This design was run with modified .lib files in place of the original ASAP7 PDK's. Gate delays, capacitances and power were changed (see the excerpt below), so these are not the results of the original ASAP7. The PDK's .lef, .gds and wire RC files are unchanged.

===== src/rtl/sample_frame_reader.sv =====
// -----------------------------------------------------------------------------
// sample_frame_reader
//
// Purpose
//   Streams one frame of samples out of a synchronous sample RAM. A START
//   pulse (while idle) captures LENGTH and the block reads addresses
//   0 .. LENGTH-1 in order. Each sample is presented on a valid/ready output
//   stream. A 2-entry skid buffer absorbs RAM data that is already in flight
//   when the downstream stalls, so no sample is lost or duplicated.
//
// Configuration
//   SAMPLE_FRAME_READER_LOOP_EN : when defined, the frame repeats endlessly
//   (address LENGTH-1 is followed by address 0 with no gap). DONE pulses at
//   every frame boundary, BUSY stays high, and only RESET stops playback.
//   When undefined, each frame plays once and the block returns to idle.
//
// Parameters
//   DATA_W : sample width in bits
//   ADDR_W : sample RAM address width
//
// Ports
//   CLK        in   sole clock, rising edge
//   RESET      in   synchronous active-high reset (wins over START)
//   START      in   one-cycle frame start request, ignored while BUSY
//   LENGTH     in   frame sample count, captured when START is accepted
//   RAM_RD_EN  out  RAM read strobe
//   RAM_ADDR   out  RAM read address (0 when RAM_RD_EN is low)
//   RAM_DATA   in   RAM read data, valid exactly one cycle after RAM_RD_EN
//   OUT_DATA   out  streamed sample (0 when OUT_VALID is low)
//   OUT_VALID  out  OUT_DATA holds a sample
//   OUT_READY  in   downstream accepts the sample
//   BUSY       out  frame in progress
//   DONE       out  one-cycle pulse after the last sample of a frame is taken
//   fsm_state  out  current controller state (IDLE=0, READ=1, DRAIN=2)
//
// Output handshake
//   A sample transfers on every rising edge where OUT_VALID && OUT_READY.
//   Once OUT_VALID is high, OUT_VALID and OUT_DATA hold unchanged until that
//   transfer happens; OUT_VALID never depends on OUT_READY.
// -----------------------------------------------------------------------------
module sample_frame_reader #(
    parameter int DATA_W = 12,
    parameter int ADDR_W = 10
) (
    input  logic              CLK,
    input  logic              RESET,
    input  logic              START,
    input  logic [ADDR_W-1:0] LENGTH,
    output logic              RAM_RD_EN,
    output logic [ADDR_W-1:0] RAM_ADDR,
    input  logic [DATA_W-1:0] RAM_DATA,
    output logic [DATA_W-1:0] OUT_DATA,
    output logic              OUT_VALID,
    input  logic              OUT_READY,
    output logic              BUSY,
    output logic              DONE,
    output logic [1:0]        fsm_state
);

    localparam logic [ADDR_W-1:0] ADDR_ONE = {{(ADDR_W-1){1'b0}}, 1'b1};

    typedef enum logic [1:0] {
        S_IDLE  = 2'd0,
        S_READ  = 2'd1,
        S_DRAIN = 2'd2
    } state_t;

    state_t state;

    // Frame bookkeeping
    logic [ADDR_W-1:0] len_last;   // LENGTH-1 of the running frame
    logic [ADDR_W-1:0] next_addr;  // next address to be read
    logic [ADDR_W-1:0] out_idx;    // index within the frame of the sample on OUT

    // inflight: a read was issued last cycle, so RAM_DATA carries a sample now
    logic              inflight;

    // 2-entry skid buffer, always older than the in-flight sample
    logic [DATA_W-1:0] skid [2];
    logic              wr_ptr;
    logic              rd_ptr;
    logic [1:0]        count;

    logic              xfer;
    logic              push;
    logic              pop;
    logic              frame_end;
    logic              space_ok;
    logic [1:0]        next_count;

    assign fsm_state = state;

    // -------------------------------------------------------------------------
    // Output selection and buffer control
    // -------------------------------------------------------------------------
    always_comb begin
        OUT_VALID = (count != 2'd0) || inflight;

        // Buffered samples come first; with an empty buffer the arriving RAM
        // word is passed straight through, which gives the 2-cycle
        // START-to-OUT_VALID latency.
        if (count != 2'd0) begin
            OUT_DATA = skid[rd_ptr];
        end else if (inflight) begin
            OUT_DATA = RAM_DATA;
        end else begin
            OUT_DATA = '0;
        end

        xfer = OUT_VALID && OUT_READY;

        // The arriving word bypasses the buffer only when the buffer is empty
        // and the word is consumed in this very cycle.
        push = inflight && !(xfer && (count == 2'd0));
        pop  = xfer && (count != 2'd0);

        next_count = count + {1'b0, push} - {1'b0, pop};

        // A new read may be issued for next cycle only if, counting the
        // read issued this cycle (still in the RAM pipeline), fewer than two
        // samples would be outstanding. This keeps buffered + in-flight <= 2.
        space_ok = ({1'b0, next_count} + {2'b00, RAM_RD_EN}) < 3'd2;

        frame_end = xfer && (out_idx == len_last);
    end

`ifndef SAMPLE_FRAME_READER_LOOP_EN
    // The read of the final address is on the RAM port this cycle.
    logic last_issue;
    assign last_issue = RAM_RD_EN && (RAM_ADDR == len_last);
`endif

    // -------------------------------------------------------------------------
    // Controller, read issue and skid buffer state
    // -------------------------------------------------------------------------
    always_ff @(posedge CLK) begin
        if (RESET) begin
            state     <= S_IDLE;
            RAM_RD_EN <= 1'b0;
            RAM_ADDR  <= '0;
            BUSY      <= 1'b0;
            DONE      <= 1'b0;
            len_last  <= '0;
            next_addr <= '0;
            out_idx   <= '0;
            inflight  <= 1'b0;
            wr_ptr    <= 1'b0;
            rd_ptr    <= 1'b0;
            count     <= 2'd0;
            skid[0]   <= '0;
            skid[1]   <= '0;
        end else begin
            DONE     <= 1'b0;
            inflight <= RAM_RD_EN;
            count    <= next_count;

            if (push) begin
                skid[wr_ptr] <= RAM_DATA;
                wr_ptr       <= ~wr_ptr;
            end
            if (pop) begin
                rd_ptr <= ~rd_ptr;
            end
            if (xfer) begin
                out_idx <= frame_end ? '0 : out_idx + ADDR_ONE;
            end

            case (state)
                S_IDLE: begin
                    RAM_RD_EN <= 1'b0;
                    RAM_ADDR  <= '0;
                    if (START) begin
                        if (LENGTH == '0) begin
                            // Empty frame: nothing to read, just acknowledge.
                            DONE <= 1'b1;
                        end else begin
                            state     <= S_READ;
                            BUSY      <= 1'b1;
                            len_last  <= LENGTH - ADDR_ONE;
                            out_idx   <= '0;
                            RAM_RD_EN <= 1'b1;
                            RAM_ADDR  <= '0;
`ifdef SAMPLE_FRAME_READER_LOOP_EN
                            // A one-sample loop re-reads address 0 forever.
                            next_addr <= (LENGTH == ADDR_ONE) ? '0 : ADDR_ONE;
`else
                            next_addr <= ADDR_ONE;
`endif
                        end
                    end
                end

                S_READ: begin
`ifdef SAMPLE_FRAME_READER_LOOP_EN
                    if (space_ok) begin
                        RAM_RD_EN <= 1'b1;
                        RAM_ADDR  <= next_addr;
                        next_addr <= (next_addr == len_last) ? '0
                                                             : next_addr + ADDR_ONE;
                    end else begin
                        RAM_RD_EN <= 1'b0;
                        RAM_ADDR  <= '0;
                    end
                    if (frame_end) begin
                        DONE <= 1'b1;
                    end
`else
                    if (last_issue) begin
                        // Every address has been requested; only delivery
                        // of the outstanding samples remains.
                        state     <= S_DRAIN;
                        RAM_RD_EN <= 1'b0;
                        RAM_ADDR  <= '0;
                    end else if (space_ok) begin
                        // next_addr never exceeds LENGTH-1 here, so the
                        // counter cannot wrap even for the largest frame.
                        RAM_RD_EN <= 1'b1;
                        RAM_ADDR  <= next_addr;
                        next_addr <= next_addr + ADDR_ONE;
                    end else begin
                        RAM_RD_EN <= 1'b0;
                        RAM_ADDR  <= '0;
                    end
`endif
                end

                S_DRAIN: begin
                    RAM_RD_EN <= 1'b0;
                    RAM_ADDR  <= '0;
                    if (frame_end) begin
                        state <= S_IDLE;
                        BUSY  <= 1'b0;
                        DONE  <= 1'b1;
                    end
                end

                default: begin
                    state     <= S_IDLE;
                    RAM_RD_EN <= 1'b0;
                    RAM_ADDR  <= '0;
                    BUSY      <= 1'b0;
                end
            endcase
        end
    end

endmodule


===== config.mk =====
export PLATFORM = asap7
export DESIGN_NAME = sample_frame_reader
export DESIGN_NICKNAME = d
export VERILOG_FILES = /design/src/rtl/sample_frame_reader.sv
export SDC_FILE = /design/constraint.sdc
export NUM_CORES = 1
export LEC_CHECK = 0
export ABC_AREA = 0
export BC_NLDM_LIB_FILES = /design/modified/asap7sc7p5t_AO_RVT_FF_nldm_211120.lib /design/modified/asap7sc7p5t_INVBUF_RVT_FF_nldm_220122.lib /design/modified/asap7sc7p5t_OA_RVT_FF_nldm_211120.lib /design/modified/asap7sc7p5t_SIMPLE_RVT_FF_nldm_211120.lib /design/modified/asap7sc7p5t_SEQ_RVT_FF_nldm_220123.lib
export BUFFER_PORTS_ARGS = -buffer_cell BUFx2_ASAP7_75t_R
export CORE_ASPECT_RATIO = 1.2
export CORE_MARGIN = 1
export CORE_UTILIZATION = 63
export CORNER = BC
export DETAILED_ROUTE_END_ITERATION = 8
export PLACE_DENSITY = 0.87
export SETUP_SLACK_MARGIN = 20.0
export SYNTH_ARGS = -nofsm -noshare
export SYNTH_HDL_FRONTEND = slang
export SYNTH_SLANG_ARGS = --single-unit

===== constraint.sdc =====
# times in ps, capacitances in fF
create_clock -name CLK -period 1260 [get_ports CLK]
set_clock_uncertainty 5 [all_clocks]
set_input_delay 252 -clock CLK [delete_from_list [all_inputs] [get_ports CLK]]
set_output_delay 252 -clock CLK [all_outputs]
set_load 0.5 [all_outputs]

===== asap7_excerpts/config.mk =====
# Excerpt of asap7/config.mk
# A value set with ?= is a default, which the design's own settings replace.
export DONT_USE_CELLS          = *x1p*_ASAP7* *xp*_ASAP7*
export DONT_USE_CELLS          += SDF* ICG*
export IO_PLACER_H             ?= M4
export IO_PLACER_V             ?= M5
export PLACE_DENSITY ?= 0.60
export MIN_ROUTING_LAYER       ?= M2
export MIN_CLK_ROUTING_LAYER   ?= M4
export MAX_ROUTING_LAYER       ?= M7

===== asap7_excerpts/tech.lef =====
# Excerpt of asap7/lef/asap7_tech_1x_201209.lef
LAYER M1
  TYPE ROUTING ;
  DIRECTION VERTICAL ;
  PITCH 0.036 ;
  WIDTH 0.018 ;
END M1
LAYER M2
  TYPE ROUTING ;
  DIRECTION HORIZONTAL ;
  WIDTH 0.018 ;
  PITCH 0.045 0.036 ;
END M2
LAYER M3
  TYPE ROUTING ;
  DIRECTION VERTICAL ;
  PITCH 0.036 ;
  WIDTH 0.018 ;
END M3
LAYER M4
  TYPE ROUTING ;
  DIRECTION HORIZONTAL ;
  PITCH 0.048 ;
  WIDTH 0.024 ;
END M4
LAYER M5
  TYPE ROUTING ;
  DIRECTION VERTICAL ;
  PITCH 0.048 ;
  WIDTH 0.024 ;
END M5
LAYER M6
  TYPE ROUTING ;
  DIRECTION HORIZONTAL ;
  PITCH 0.064 ;
  WIDTH 0.032 ;
END M6
LAYER M7
  TYPE ROUTING ;
  DIRECTION VERTICAL ;
  PITCH 0.064 ;
  WIDTH 0.032 ;
  TYPE ROUTING ;
  DIRECTION VERTICAL ;
END M7
# Excerpt of asap7/lef/asap7sc7p5t_28_R_1x_220121a.lef
SITE asap7sc7p5t
  CLASS CORE ;
  SIZE 0.054 BY 0.270 ;
END asap7sc7p5t

===== asap7_excerpts/setRC.tcl =====
# Excerpt of asap7/setRC.tcl
# kohm/um and fF/um, for estimates until the routed wires are extracted.
set_layer_rc -layer M2 -resistance 4.62311E-02 -capacitance 1.84542E-01
set_layer_rc -layer M3 -resistance 3.63251E-02 -capacitance 1.53955E-01
set_layer_rc -layer M4 -resistance 2.03083E-02 -capacitance 1.89434E-01
set_layer_rc -layer M5 -resistance 1.93005E-02 -capacitance 1.71593E-01
set_layer_rc -layer M6 -resistance 1.18619E-02 -capacitance 1.76146E-01
set_layer_rc -layer M7 -resistance 1.25311E-02 -capacitance 1.47030E-01
set_wire_rc -signal -resistance 3.23151E-02 -capacitance 1.73323E-01
set_wire_rc -clock -resistance 5.13971E-02 -capacitance 1.44549E-01

===== asap7_excerpts/modified/cells.lib =====
/* Modified .lib (not the original ASAP7 values) */
/* An excerpt, not the whole library; the values are the modified ones that the flow read. Cells:
   for some kinds of gate, the type with the most total area after synthesis of run 1. Some cells of
   the worst setup path after layout of run 1 are included. Some of that path's arcs have their
   delay table, with only the index points near the path's slews and loads. Of an arc's conditions,
   only those that set its delay on the path are kept. Further tables are examples, with their first
   few index points only. Units and nominal conditions, the same in each file, are given once.
   Everything else is left out. */
/* /design/modified/asap7sc7p5t_AO_RVT_FF_nldm_211120.lib (modified) */
library (asap7sc7p5t_AO_RVT_FF_nldm_211120) {
  delay_model : table_lookup;
  capacitive_load_unit (1,ff);
  leakage_power_unit : "1pW";
  time_unit : "1ps";
  voltage_unit : "1V";
  nom_voltage : 0.77;
  lu_table_template (delay_template_7x7_x1) {
    variable_1 : input_net_transition;
    variable_2 : total_output_net_capacitance;
  }
  cell (AO21x1_ASAP7_75t_R) {
    area : 0.08748;
    leakage_power () {
      value : 119.742;
    }
    pin (Y) {
      direction : output;
      function : "(A1 * A2) + (B)";
      timing () {
        related_pin : "B";
        timing_sense : positive_unate;
        timing_type : combinational;
        when : "(!A1 * A2)";
        cell_rise (delay_template_7x7_x1) {
          index_1 ("10, 20");
          index_2 ("0.72, 1.44, 2.88");
          values ( \
            "21.8888, 25.786, 33.0569", \
            "25.8136, 29.7915, 37.1349" \
          );
        }
      }
    }
    pin (A1) {
      direction : input;
      capacitance : 0.78121;
      rise_capacitance : 0.78121;
      fall_capacitance : 0.770612;
    }
    pin (A2) {
      direction : input;
      capacitance : 0.799058;
      rise_capacitance : 0.799058;
      fall_capacitance : 0.798841;
    }
    pin (B) {
      direction : input;
      capacitance : 0.799423;
      rise_capacitance : 0.789791;
      fall_capacitance : 0.799423;
    }
  }
}
/* /design/modified/asap7sc7p5t_INVBUF_RVT_FF_nldm_220122.lib (modified) */
library (asap7sc7p5t_INVBUF_RVT_FF_nldm_211120) {
  lu_table_template (delay_template_7x7_x1) {
    variable_1 : input_net_transition;
    variable_2 : total_output_net_capacitance;
  }
  cell (BUFx2_ASAP7_75t_R) {
    area : 0.0729;
    leakage_power () {
      value : 163.52;
    }
    pin (Y) {
      direction : output;
      function : "A";
      timing () {
        related_pin : "A";
        timing_sense : positive_unate;
        timing_type : combinational;
        cell_rise (delay_template_7x7_x1) {
          index_1 ("5, 10, 20, 40");
          index_2 ("1.44, 2.88, 5.76");
          values ( \
            "22.4578, 26.5052, 33.6821", \
            "25.1562, 29.1933, 36.3746", \
            "29.9385, 33.9504, 41.1135", \
            "36.431, 40.572, 47.7587" \
          );
        }
      }
    }
    pin (A) {
      direction : input;
      capacitance : 0.594353;
      rise_capacitance : 0.594353;
      fall_capacitance : 0.594007;
    }
  }
  cell (INVx1_ASAP7_75t_R) {
    area : 0.04374;
    leakage_power () {
      value : 44.358;
    }
    pin (Y) {
      direction : output;
      function : "!A";
      timing () {
        related_pin : "A";
        timing_sense : negative_unate;
        timing_type : combinational;
        cell_rise (delay_template_7x7_x1) {
          index_1 ("5, 10, 20");
          index_2 ("0.72, 1.44");
          values ( \
            "7.56765, 10.4451", \
            "9.72121, 12.8954", \
            "12.7689, 16.9853" \
          );
        }
      }
    }
    pin (A) {
      direction : input;
      capacitance : 0.64953;
      rise_capacitance : 0.649494;
      fall_capacitance : 0.64953;
    }
  }
}
/* /design/modified/asap7sc7p5t_OA_RVT_FF_nldm_211120.lib (modified) */
library (asap7sc7p5t_OA_RVT_FF_nldm_211120) {
  lu_table_template (delay_template_7x7_x1) {
    variable_1 : input_net_transition;
    variable_2 : total_output_net_capacitance;
  }
  cell (OAI21x1_ASAP7_75t_R) {
    area : 0.11664;
    leakage_power () {
      value : 205.127;
    }
    pin (Y) {
      direction : output;
      function : "(!A1 * !A2) + (!B)";
      timing () {
        related_pin : "A1";
        timing_sense : negative_unate;
        timing_type : combinational;
        cell_rise (delay_template_7x7_x1) {
          index_1 ("5, 10");
          index_2 ("0.72, 1.44, 2.88");
          values ( \
            "10.9787, 13.7377, 19.0757", \
            "13.1465, 15.8622, 21.2165" \
          );
        }
      }
    }
    pin (A1) {
      direction : input;
      capacitance : 1.44988;
      rise_capacitance : 1.44988;
      fall_capacitance : 1.43316;
    }
    pin (A2) {
      direction : input;
      capacitance : 1.26234;
      rise_capacitance : 1.2608;
      fall_capacitance : 1.26234;
    }
    pin (B) {
      direction : input;
      capacitance : 1.6133;
      rise_capacitance : 1.61258;
      fall_capacitance : 1.6133;
    }
  }
}
/* /design/modified/asap7sc7p5t_SIMPLE_RVT_FF_nldm_211120.lib (modified) */
library (asap7sc7p5t_SIMPLE_RVT_FF_nldm_250407) {
  lu_table_template (delay_template_7x7) {
    variable_1 : input_net_transition;
    variable_2 : total_output_net_capacitance;
  }
  power_lut_template (power_template_7x7) {
    variable_1 : input_transition_time;
    variable_2 : total_output_net_capacitance;
  }
  cell (AND3x1_ASAP7_75t_R) {
    area : 0.08748;
    cell_leakage_power : 134.123;
    leakage_power () {
      value : 134.123;
    }
    pin (Y) {
      direction : output;
      function : "(A * B * C)";
      timing () {
        related_pin : "A";
        timing_sense : positive_unate;
        timing_type : combinational;
        cell_rise (delay_template_7x7) {
          index_1 ("20, 40");
          index_2 ("0.72, 1.44, 2.88");
          values ( \
            "28.1822, 31.8814, 38.2104", \
            "33.0289, 36.7652, 43.2573" \
          );
        }
      }
      internal_power () {
        related_pin : "C";
        rise_power (power_template_7x7) {
          index_1 ("5, 10, 20");
          index_2 ("0.72, 1.44, 2.88");
          values ( \
            "0.333155, 0.342202, 0.35312", \
            "0.323331, 0.332281, 0.343233", \
            "0.314217, 0.320072, 0.329827" \
          );
        }
      }
    }
    pin (A) {
      direction : input;
      capacitance : 0.646789;
      rise_capacitance : 0.645898;
      fall_capacitance : 0.646789;
    }
    pin (B) {
      direction : input;
      capacitance : 0.606323;
      rise_capacitance : 0.606323;
      fall_capacitance : 0.595263;
    }
    pin (C) {
      direction : input;
      capacitance : 0.638963;
      rise_capacitance : 0.638963;
      fall_capacitance : 0.627143;
    }
  }
  cell (MAJx2_ASAP7_75t_R) {
    area : 0.13122;
    cell_leakage_power : 194.603;
    leakage_power () {
      value : 194.603;
    }
    pin (Y) {
      direction : output;
      function : "(A * B) + (A * C) + (B * C)";
      timing () {
        related_pin : "A";
        timing_sense : positive_unate;
        timing_type : combinational;
        cell_rise (delay_template_7x7) {
          index_1 ("5, 10, 20");
          index_2 ("1.44, 2.88");
          values ( \
            "32.9892, 38.0931", \
            "35.8564, 40.9524", \
            "41.528, 46.6088" \
          );
        }
      }
    }
    pin (A) {
      direction : input;
      capacitance : 0.719497;
      rise_capacitance : 0.719497;
      fall_capacitance : 0.719163;
    }
    pin (B) {
      direction : input;
      capacitance : 1.36326;
      rise_capacitance : 1.35122;
      fall_capacitance : 1.36326;
    }
    pin (C) {
      direction : input;
      capacitance : 1.174;
      rise_capacitance : 1.17122;
      fall_capacitance : 1.174;
    }
  }
  cell (NAND2x1_ASAP7_75t_R) {
    area : 0.08748;
    cell_leakage_power : 112.455;
    leakage_power () {
      value : 112.455;
    }
    pin (Y) {
      direction : output;
      function : "(!A) + (!B)";
      timing () {
        related_pin : "A";
        timing_sense : negative_unate;
        timing_type : combinational;
        cell_rise (delay_template_7x7) {
          index_1 ("5, 10, 20");
          index_2 ("0.72, 1.44");
          values ( \
            "8.99573, 11.3184", \
            "10.897, 13.2335", \
            "14.2614, 17.0414" \
          );
        }
      }
    }
    pin (A) {
      direction : input;
      capacitance : 1.39188;
      rise_capacitance : 1.39188;
      fall_capacitance : 1.34845;
    }
    pin (B) {
      direction : input;
      capacitance : 1.39391;
      rise_capacitance : 1.39183;
      fall_capacitance : 1.39391;
    }
  }
  cell (NOR2x1_ASAP7_75t_R) {
    area : 0.08748;
    cell_leakage_power : 100.003;
    leakage_power () {
      value : 100.003;
    }
    pin (Y) {
      direction : output;
      function : "(!A * !B)";
      timing () {
        related_pin : "A";
        timing_sense : negative_unate;
        timing_type : combinational;
        cell_rise (delay_template_7x7) {
          index_1 ("5, 10");
          index_2 ("0.72, 1.44");
          values ( \
            "9.19834, 11.7593", \
            "10.8506, 13.4933" \
          );
        }
      }
      internal_power () {
        related_pin : "B";
        rise_power (power_template_7x7) {
          index_1 ("5, 10, 20");
          index_2 ("0.72, 1.44, 2.88");
          values ( \
            "0.54781, 0.56047, 0.570652", \
            "0.533735, 0.544234, 0.55807", \
            "0.531248, 0.536575, 0.545398" \
          );
        }
      }
    }
    pin (A) {
      direction : input;
      capacitance : 1.31822;
      rise_capacitance : 1.27383;
      fall_capacitance : 1.31822;
    }
    pin (B) {
      direction : input;
      capacitance : 1.33607;
      rise_capacitance : 1.33607;
      fall_capacitance : 1.3337;
    }
  }
  cell (OR3x1_ASAP7_75t_R) {
    area : 0.08748;
    cell_leakage_power : 87.368;
    leakage_power () {
      value : 87.368;
    }
    pin (Y) {
      direction : output;
      function : "(A) + (B) + (C)";
      timing () {
        related_pin : "A";
        timing_sense : positive_unate;
        timing_type : combinational;
        cell_rise (delay_template_7x7) {
          index_1 ("5, 10, 20");
          index_2 ("0.72, 1.44, 2.88");
          values ( \
            "13.5803, 16.4099, 21.7135", \
            "15.4934, 18.3265, 23.6403", \
            "18.1065, 20.9804, 26.367" \
          );
        }
      }
    }
    pin (A) {
      direction : input;
      capacitance : 0.85634;
      rise_capacitance : 0.85634;
      fall_capacitance : 0.854732;
    }
    pin (B) {
      direction : input;
      capacitance : 0.803275;
      rise_capacitance : 0.787913;
      fall_capacitance : 0.803275;
    }
    pin (C) {
      direction : input;
      capacitance : 0.846611;
      rise_capacitance : 0.829444;
      fall_capacitance : 0.846611;
    }
  }
  cell (XNOR2x2_ASAP7_75t_R) {
    area : 0.16038;
    cell_leakage_power : 259.333;
    leakage_power () {
      value : 259.333;
    }
    pin (Y) {
      direction : output;
      function : "(A * B) + (!A * !B)";
      timing () {
        related_pin : "A";
        timing_sense : non_unate;
        timing_type : combinational;
        cell_rise (delay_template_7x7) {
          index_1 ("5, 10");
          index_2 ("1.44, 2.88, 5.76");
          values ( \
            "26.5412, 29.4435, 34.6541", \
            "28.0201, 30.9293, 36.1347" \
          );
        }
      }
    }
    pin (A) {
      direction : input;
      capacitance : 1.19046;
      rise_capacitance : 1.18341;
      fall_capacitance : 1.19046;
    }
    pin (B) {
      direction : input;
      capacitance : 1.11577;
      rise_capacitance : 1.11577;
      fall_capacitance : 1.01004;
    }
  }
}
/* /design/modified/asap7sc7p5t_SEQ_RVT_FF_nldm_220123.lib (modified) */
library (asap7sc7p5t_SEQ_RVT_FF_nldm_220123) {
  lu_table_template (delay_template_7x7) {
    variable_1 : input_net_transition;
    variable_2 : total_output_net_capacitance;
  }
  power_lut_template (passive_power_template_7x1) {
    variable_1 : input_transition_time;
  }
  cell (DFFHQNx1_ASAP7_75t_R) {
    area : 0.2916;
    leakage_power () {
      value : 256.187;
    }
    pin (QN) {
      direction : output;
      function : "IQN";
      timing () {
        related_pin : "CLK";
        timing_sense : non_unate;
        timing_type : rising_edge;
        cell_rise (delay_template_7x7) {
          index_1 ("5, 10");
          index_2 ("0.72, 1.44, 2.88");
          values ( \
            "36.7928, 40.424, 46.3609", \
            "38.5073, 42.095, 48.0387" \
          );
        }
      }
    }
    pin (CLK) {
      direction : input;
      capacitance : 0.459369;
      rise_capacitance : 0.455355;
      fall_capacitance : 0.459369;
      internal_power () {
        when : "(!D * !QN)";
        fall_power (passive_power_template_7x1) {
          index_1 ("5, 10");
          values ( \
            "0.854027, 0.847134" \
          );
        }
      }
    }
    pin (D) {
      direction : input;
      capacitance : 0.546788;
      rise_capacitance : 0.546788;
      fall_capacitance : 0.544945;
    }
    ff (IQN,IQNN) {
      clocked_on : "CLK";
      next_state : "!D";
    }
  }
}

Results with the modified .lib:
# Use of the excerpt's cells after synthesis of run 1

Instances and area:

| cell type                     | number | area (sq um) |
|---|---|---|
| DFFHQNx1                      | 75     | 21.870 |
| AND3x1                        | 33     | 2.887 |
| NOR2x1                        | 32     | 2.799 |
| AO21x1                        | 31     | 2.712 |
| XNOR2x2                       | 15     | 2.406 |
| OAI21x1                       | 20     | 2.333 |
| INVx1                         | 40     | 1.750 |
| BUFx2                         | 19     | 1.385 |
| NAND2x1                       | 14     | 1.225 |
| OR3x1                         | 10     | 0.875 |
| MAJx2                         | 1      | 0.131 |
| types not in the excerpt (25) | 118    | 14.580 |
| total                         | 408    | 54.952 |

# Worst setup path after layout of run 1, arc by arc

With extracted wires. A load is pins plus wire; the timer also models wire resistance, so a delay can differ from the table's value at that load.

Path type: in2out
Input arrival: 252.0 ps

Arc by arc:

| cell type | timing arc | edge in and out | input wire delay (ps) | input transition (ps) | load (fF) | arc delay (ps) |
|---|---|---|---|---|---|---|
| BUFx2     | A -> Y     | rise -> rise    | 0.1                   | 0.2                   | 2.79      | 23.5 |
| AND3x1    | A -> Y     | rise -> rise    | 0.3                   | 20.2                  | 0.85      | 28.9 |
| AO21x1    | B -> Y     | rise -> rise    | 0.1                   | 16.4                  | 0.81      | 24.9 |
| BUFx2     | A -> Y     | rise -> rise    | 0.1                   | 18.3                  | 0.65      | 26.9 |

Arrival time: 356.7 ps
Data required time: 1003.0 ps
Setup slack: 646.3 ps

Results with the modified .lib:
==> out/metrics.cfg, run 1 <==
[outcome]
status=completed

[routing]
drc=0
vias=3644
antenna_left=0
routed_wl_um=951
drt_iter0_markers=62
dr.pass1.iters=3
wl_per_cell_um=1.811
via_per_inst=6.941

[cts]
cts.sinks=75
cts_inserted_buffers=9
cts-root-buf=BUFx2
clk_pin_slew_ps=44
cts_hold_buf=0
cts.repair.resized=0
cts_tree=done
cts_max_level=3
clock_latency_ps=87
post-cts-setup-buffers=0
cts.path.max_buffers=2

[sta]
max_slew.worst_pin.slew_ps=201.3
hold_viol=0
holdWs_ps=44.28
fmax_mhz=1629
setup_tns_ps=0
fin_crit_sh_pct=48.71
slew_headroom_pct=37.11
final-setup-viol-count=0
grt_setup_unrepaired=no
min_period_ps=613.7
slew_viol_final=0

[placed_design]
hpwl_um=716.8
place.gp.congestion=0.5419
portBuffers=53

[critical_path]
reg2reg_depth=6
setup.worst_path.start_class=input pin
worstPathRequired_ps=1003
worstSetupPathType=in2out
cp.arrival_ps=357
end_kind=primary output
worst-path-max-fanout=3

[finish]
fillCellCount=438
layout_common_cells=DFFHQNx1 (75), BUFx2 (62), INVx1 (40)
drive_above_1_share_pct=34.81
insertedDiodeCount=0
layout_commonest_cell=DFFHQNx1
synthToLayoutAreaGrowth_pct=9.711
final_nets=473

[yosys]
ys_types=36
synth_seq_cells=75
synth_async_sr_flop_share_pct=0
syn_area_um2=54.95
syn_nets=434
yosysSeqAreaShare_pct=39.80
yosys_warnings=1
syn_inst=408
synth.avg_cell_area_um2=0.1347
ys_dominant_reg_cell=DFFHQNx1

[min_path]
whs_path_depth=1
hp-class=reg2reg

[die]
die_w_um=10.53
initial_core_util_pct=64.88
io_pins=54
coreArea_um2=84.70
die_area_um2=128.7
die_y_um=12.23
rows=37

[run]
max_cap_viol_count=0

[global_route]
grt_usage_pct=9.490
grt_pass1_vias=3541
grt_max_degree=26
grt_pass1_wl_mm=1.574
gr-total-overflow=0

[power_and_ir_drop]
ir_drop_mv=1.023
power_density_mw_per_mm2=3543
p_leak_nw=65.74

==> flip-flops by register name, indices dropped and copies added, names as in the netlist, named ones only <==
register	count
BUSY	1
DONE	1
RAM_ADDR	10
RAM_RD_EN	1
count	2
fsm_state	2
inflight	1
len_last	10
next_addr	10
out_idx	10
rd_ptr	1
skid	24
wr_ptr	1
==> synthesized netlist by cell type, types with 2 or more instances <==
| library cell | n | share of area [%] |
|---|---|---|
| AND2x2 | 6 | 0.96 |
| AND3x1 | 33 | 5.3 |
| AND4x1 | 3 | 0.56 |
| AO21x1 | 31 | 4.9 |
| AO22x1 | 14 | 3.3 |
| AOI211x1 | 8 | 2.5 |
| AOI21x1 | 4 | 0.85 |
| BUFx2 | 19 | 2.5 |
| BUFx3 | 2 | 0.32 |
| BUFx6f | 4 | 1.1 |
| DFFHQNx1 | 75 | 40 |
| INVx1 | 40 | 3.2 |
| NAND2x1 | 14 | 2.2 |
| NOR2x1 | 32 | 5.1 |
| OA211x2 | 14 | 3.0 |
| OA21x2 | 22 | 4.1 |
| OAI21x1 | 20 | 4.2 |
| OR2x2 | 6 | 0.96 |
| OR3x1 | 10 | 1.6 |
| OR3x2 | 3 | 0.56 |
| OR3x4 | 2 | 0.48 |
| OR4x1 | 3 | 0.56 |
| OR5x1 | 3 | 0.64 |
| XNOR2x2 | 15 | 4.4 |
| XOR2x2 | 14 | 4.1 |
==> where the power goes <==
group / switching, mW / internal [mW] / leakage (nW)
clock: 0.0300 / 0.0280 / 1.98
sequential: 0.00565 / 0.111 / 20.9
combinational: 0.0183 / 0.0203 / 42.8
==> cell type report <==
type / instances / area (um^2) / area share, %
multi-input cells: 267 / 29.07 / 48.22
flip-flops and latches: 75 / 21.87 / 36.28
repair buffers: 54 / 3.951 / 6.554
well taps: 74 / 2.158 / 3.579
inverters: 40 / 1.750 / 2.902
clock buffers: 12 / 1.239 / 2.056
clock inverters: 3 / 0.2479 / 0.4111
==> logic make-up (layout without fill, tap and decap cells) <==
kind of cell	after synthesis	in the layout	share of synthesized area (%)
AO/OA/AOI/OAI	119	119	24.60
XOR/XNOR	29	29	8.464
adder cells (fa/ha/maj)	1	1	0.2388
buffers and inverters	66	109	7.296
flip-flops	75	75	39.80
AND/OR/NAND/NOR	118	118	19.61
==> through the flow <==
step	instances	setup WS [ps]	power, mW	utilization, %	instance area [um^2]
3_5_place_dp	510	618.8	0.1593	69.43	58.80
2_1_floorplan	408	659.9	0.1536	-	54.95
3_3_place_gp	510	623.6	0.1588	69.43	58.80
4_1_cts	525	646.1	0.2139	71.18	60.29
6_report	525	646.3	0.2136	71.18	60.29
5_1_grt	525	634.4	0.2184	71.18	60.29
==> final timing paths <==
kind / startpoint / to / slack [ps]
worst min register to register: next_addr[4] / RAM_ADDR[4] / 44
worst max-delay path: RAM_DATA[8] / OUT_DATA[8] / 646
worst min-delay path: next_addr[4] / RAM_ADDR[4] / 44
worst max register to register: count[0] / next_addr[8] / 851
==> worst max-delay path, stage by stage <==
cell and delay (ps):
BUFx2 23, AND3x1 29, AO21x1 25, BUFx2 27
==> per-layer routing <==
metal	part of all wire, %	routed length (um)	track usage [%]	up-vias
M1	-	-	-	1475
M5	3.0	29	2.924	0
M6	0	0	0	0
M4	6.7	64	3.185	30
M2	37	349	18.65	1957
M3	53	507	21.16	182
M7	0	0	0	-
Power figures use the tool's default switching activity.
==> inputs of run 2 (changes only) <==
- CORE_UTILIZATION: 63 -> 58
- PLACE_DENSITY: 0.87 -> 0.81
- clock period: 1260 -> 640 ps (I/O delays scaled with it)
Results with the modified .lib:
==> out/metrics.cfg, run 2 (synthesis gave the netlist of run 1 again) <==
[power_and_ir_drop]
switching_share_pct=23.57
pwr-share-clk_pct=29.1
power_density_mw_per_mm2=7107
ir_drop_mv=1.872
seqPwrFrac_pct=53.3
p_sw_uw=101.7
p_leak_nw=66.29
p_int_uw=329.6
combPwrFrac_pct=17.6

[global_route]
gr-total-overflow=0
grt_pass1_wl_mm=1.599
grt_max_degree=25
grt_pass1_vias=3542
grt_usage_pct=8.872

[finish]
regMostFlops=skid
layout_common_cells=DFFHQNx1 (75), BUFx2 (65), INVx1 (40)
final_nets=474
layout_commonest_cell=DFFHQNx1
drive_above_1_share_pct=35.10
stdcell_count=531
insertedDiodeCount=0
synthToLayoutAreaGrowth_pct=10.45
largest_reg_flops=24
stdcell_area_um2=60.70
fillCellCount=502

[die]
rows=39
die_w_um=10.89
die_y_um=12.66
coreArea_um2=93.25
die_area_um2=137.8
io_pins=54
initial_core_util_pct=58.93

[cts]
clock_latency_ps=86
post-cts-setup-buffers=0
cts-root-buf=BUFx2
cts.sinks=75
cts.repair.resized=0
cts_hold_buf=0
cts_tree=done
cts.path.max_buffers=2
clk_pin_slew_ps=40
cts_max_level=3
cts_inserted_buffers=9

[routing]
antenna_left=0
dr.pass1.iters=3
drt_iter0_markers=85
vias=3703
drc=0
wl_m4_um=78
via_per_inst=6.974
dr_wl_m3_um=514
routed_wl_um=977
wl_per_cell_um=1.840
top_layer=M5
m2_length_um=356

[outcome]
status=completed

[critical_path]
worst-path-buf-inv=1
crit_chain=NOR2x1 > AO21x1 > AO21x1 > BUFx2
worstSetupPathType=reg2out
worstPathRequired_ps=507
cp_common_cell=AO21x1
r2r-end=skid[1][8]
reg2reg_depth=6
slowest_stage=DFFHQNx1
cp.arrival_ps=351
rr_startpoint=count[1]
critPathMaxStageDelay_ps=129
r2r_slack_ps=220
worst-path-max-fanout=24
crit_cells=4
end_kind=primary output
crit_family=flip-flops
setup.worst_path.start_class=flip-flop
worstSetupEndpoint=OUT_DATA[11]

[placed_design]
dp_slack_ps=121.1
place.gp.congestion=0.5694
portBuffers=53
placed_cell_area_um2=59.01
hpwl_um=737.7
place_inst=515

[sta]
fin_crit_sh_pct=75.61
holdWs_ps=46.09
fmax_mhz=2066
setup_tns_ps=0
min_period_ps=483.9
final-setup-viol-count=0
grt_setup_unrepaired=no
slew_headroom_pct=36.39
slew_viol_final=0
hold_viol=0
setup_slack_ps=156.1
max_slew.worst_pin.slew_ps=203.6

[min_path]
hp-class=reg2reg

[run]
max_cap_viol_count=0

run 2: cell count changes in the layout (fill, tap and decap cells not counted), sizes merged:
cell	change
BUF	+5
INV	-3
run 2: power by group through the flow:
| stage | Combinational (mW) | Clock (mW) | Sequential [mW] |
|---|---|---|---|
| floorplan | 0.0689 | 0 | 0.234 |
| global placement | 0.0750 | 0 | 0.238 |
| detailed placement | 0.0757 | 0 | 0.238 |
| CTS | 0.0759 | 0.126 | 0.230 |
| global route | 0.0789 | 0.132 | 0.231 |
| finish | 0.0759 | 0.125 | 0.230 |
run 2: per-layer routing:
metal	GRT usage [%]	vias to the layer above
M7	0	-
M6	0	0
M5	2.860	0
M4	3.157	40
M3	19.28	202
M2	17.80	1983
M1	-	1478
run 2: final cells by class:
class	instances	area, um^2	area share (%)
clock buffers	16	1.691	2.786
inverters	40	1.750	2.883
multi-input cells	267	29.07	47.90
flip-flops and latches	75	21.87	36.03
well taps	78	2.274	3.747
repair buffers	55	4.039	6.654
run 2: how the worst min path moves through the flow:
stage / slack (ps) / start / endpoint / cells after the start
5_1_grt: 48 / next_addr[8] / RAM_ADDR[8] / 1
3_3_place_gp: 46 / next_addr[8] / RAM_ADDR[8] / 1
4_1_cts: 46 / next_addr[8] / RAM_ADDR[8] / 1
6_report: 46 / next_addr[9] / RAM_ADDR[9] / 1
2_1_floorplan: 41 / next_addr[8] / RAM_ADDR[8] / 1
3_5_place_dp: 46 / next_addr[8] / RAM_ADDR[8] / 1
run 2: stage by stage:
stage | power, mW | util [%]
2_1_floorplan | 0.3024 | -
3_3_place_gp | 0.3126 | 63.27
3_5_place_dp | 0.3134 | 63.27
4_1_cts | 0.4318 | 65.09
5_1_grt | 0.4418 | 65.09
6_report | 0.4313 | 65.09
==> inputs of run 3 (changes only) <==
- clock period: 640 -> 490 ps (I/O delays scaled with it)
Results with the modified .lib:
==> out/metrics.cfg, run 3 (synthesis gave the netlist of run 1 again) <==
[critical_path]
worstSetupPathType=reg2out
end_kind=primary output
critical_path.startpoint=inflight
cp.arrival_ps=325
rr_startpoint=count[0]
worst-path-max-fanout=13
worstPathRequired_ps=387
setup.worst_path.start_class=flip-flop

[finish]
final_nets=478
layout_commonest_cell=DFFHQNx1
insertedDiodeCount=0
layout_common_cells=DFFHQNx1 (74), BUFx2 (62), INVx1 (40)
fin_util_pct=66.01
drive_above_1_share_pct=35.89
stdcell_count=535
synthToLayoutAreaGrowth_pct=12.02
regMostFlops=skid
largest_reg_flops=24

[placed_design]
place.gp.congestion=0.5517
dp_slack_ps=24.52
portBuffers=53
place_inst=519
hpwl_um=746.6

[cts]
cts_tree=done
cts.path.max_buffers=2
post-cts-setup-buffers=0
cts-root-buf=BUFx2
cts.sinks=75
cts.repair.resized=0
cts_inserted_buffers=9
cts_max_level=3
cts_hold_buf=0
clk_pin_slew_ps=49
clock_latency_ps=89

[routing]
routed_wl_um=989
wl_per_cell_um=1.849
vias=3640
via_per_inst=6.804
dr.pass1.iters=4
drc=0
drt_iter0_markers=81
antenna_left=0

[power_and_ir_drop]
ir_drop_mv=3.092
p_leak_nw=67.99
power_density_mw_per_mm2=9848

[sta]
hold_viol=0
min_period_ps=428.3
setup_slack_ps=61.67
slew_viol_final=0
fin_crit_sh_pct=87.41
max_slew.worst_pin.slew_ps=141.1
final-setup-viol-count=0
fmax_mhz=2335
grt_setup_unrepaired=no
slew_headroom_pct=55.92
setup_tns_ps=0

[global_route]
grt_pass1_wl_mm=1.608
grt_pass1_vias=3551
grt_max_degree=25
gr-total-overflow=0
grt_usage_pct=8.944

[die]
initial_core_util_pct=58.93
die_y_um=12.66
io_pins=54
die_area_um2=137.8
coreArea_um2=93.25
rows=39
die_w_um=10.89

[min_path]
hp-class=in2reg
hp-start=RAM_DATA[9]

[outcome]
status=completed

[run]
max_cap_viol_count=0

-- run 3: worst paths after layout --
path / to / slack [ps] / cells past startpoint
max reg2reg: next_addr[6] / 88 / 6
min: skid[1][9] / 32 / 2
min reg2reg: RAM_ADDR[2] / 44 / 1
max: OUT_DATA[11] / 62 / 4
-- run 3: layout make-up --
cell class	count	area (um^2)
fillers	492	31.70
multi-input cells	267	29.07
flip-flops and latches	75	21.88
repair buffers	59	4.447
well taps	78	2.274
clock buffers	12	1.764
inverters	40	1.750
clock inverters	4	0.3645
-- run 3: layer usage --
layer  routed length, um  track usage, %  vias to the layer above
M1                     -               -                     1486
M6                     0               0                        0
M7                     0               0                        -
M2                   372           18.47                     1909
M5                    33           3.724                        0
M4                    73           2.210                       41
M3                   509           19.13                      204
-- run 3: worst max-delay path: stages, from the launching register on --
cell,delay (ps)
DFFHQNx1,70
INVx1,71
AND3x1,45
AO21x1,24
BUFx2,26
-- run 3: metrics by stage --
step	hold slack [ps]	power (mW)	area, um^2
6_report	32.34	0.6062	61.56
5_1_grt	25.34	0.6192	61.56
4_1_cts	29.86	0.6059	61.54
3_5_place_dp	44.12	0.4111	59.41
3_3_place_gp	45.32	0.4102	59.41
2_1_floorplan	41.26	0.3949	54.95
-- run 3: power breakdown --
part           switching (mW)  internal, mW  total (mW)  leakage (nW)
combinational          0.0474        0.0535       0.101          43.7
sequential             0.0146         0.287       0.302          21.0
clock                  0.0854         0.118       0.203          3.26
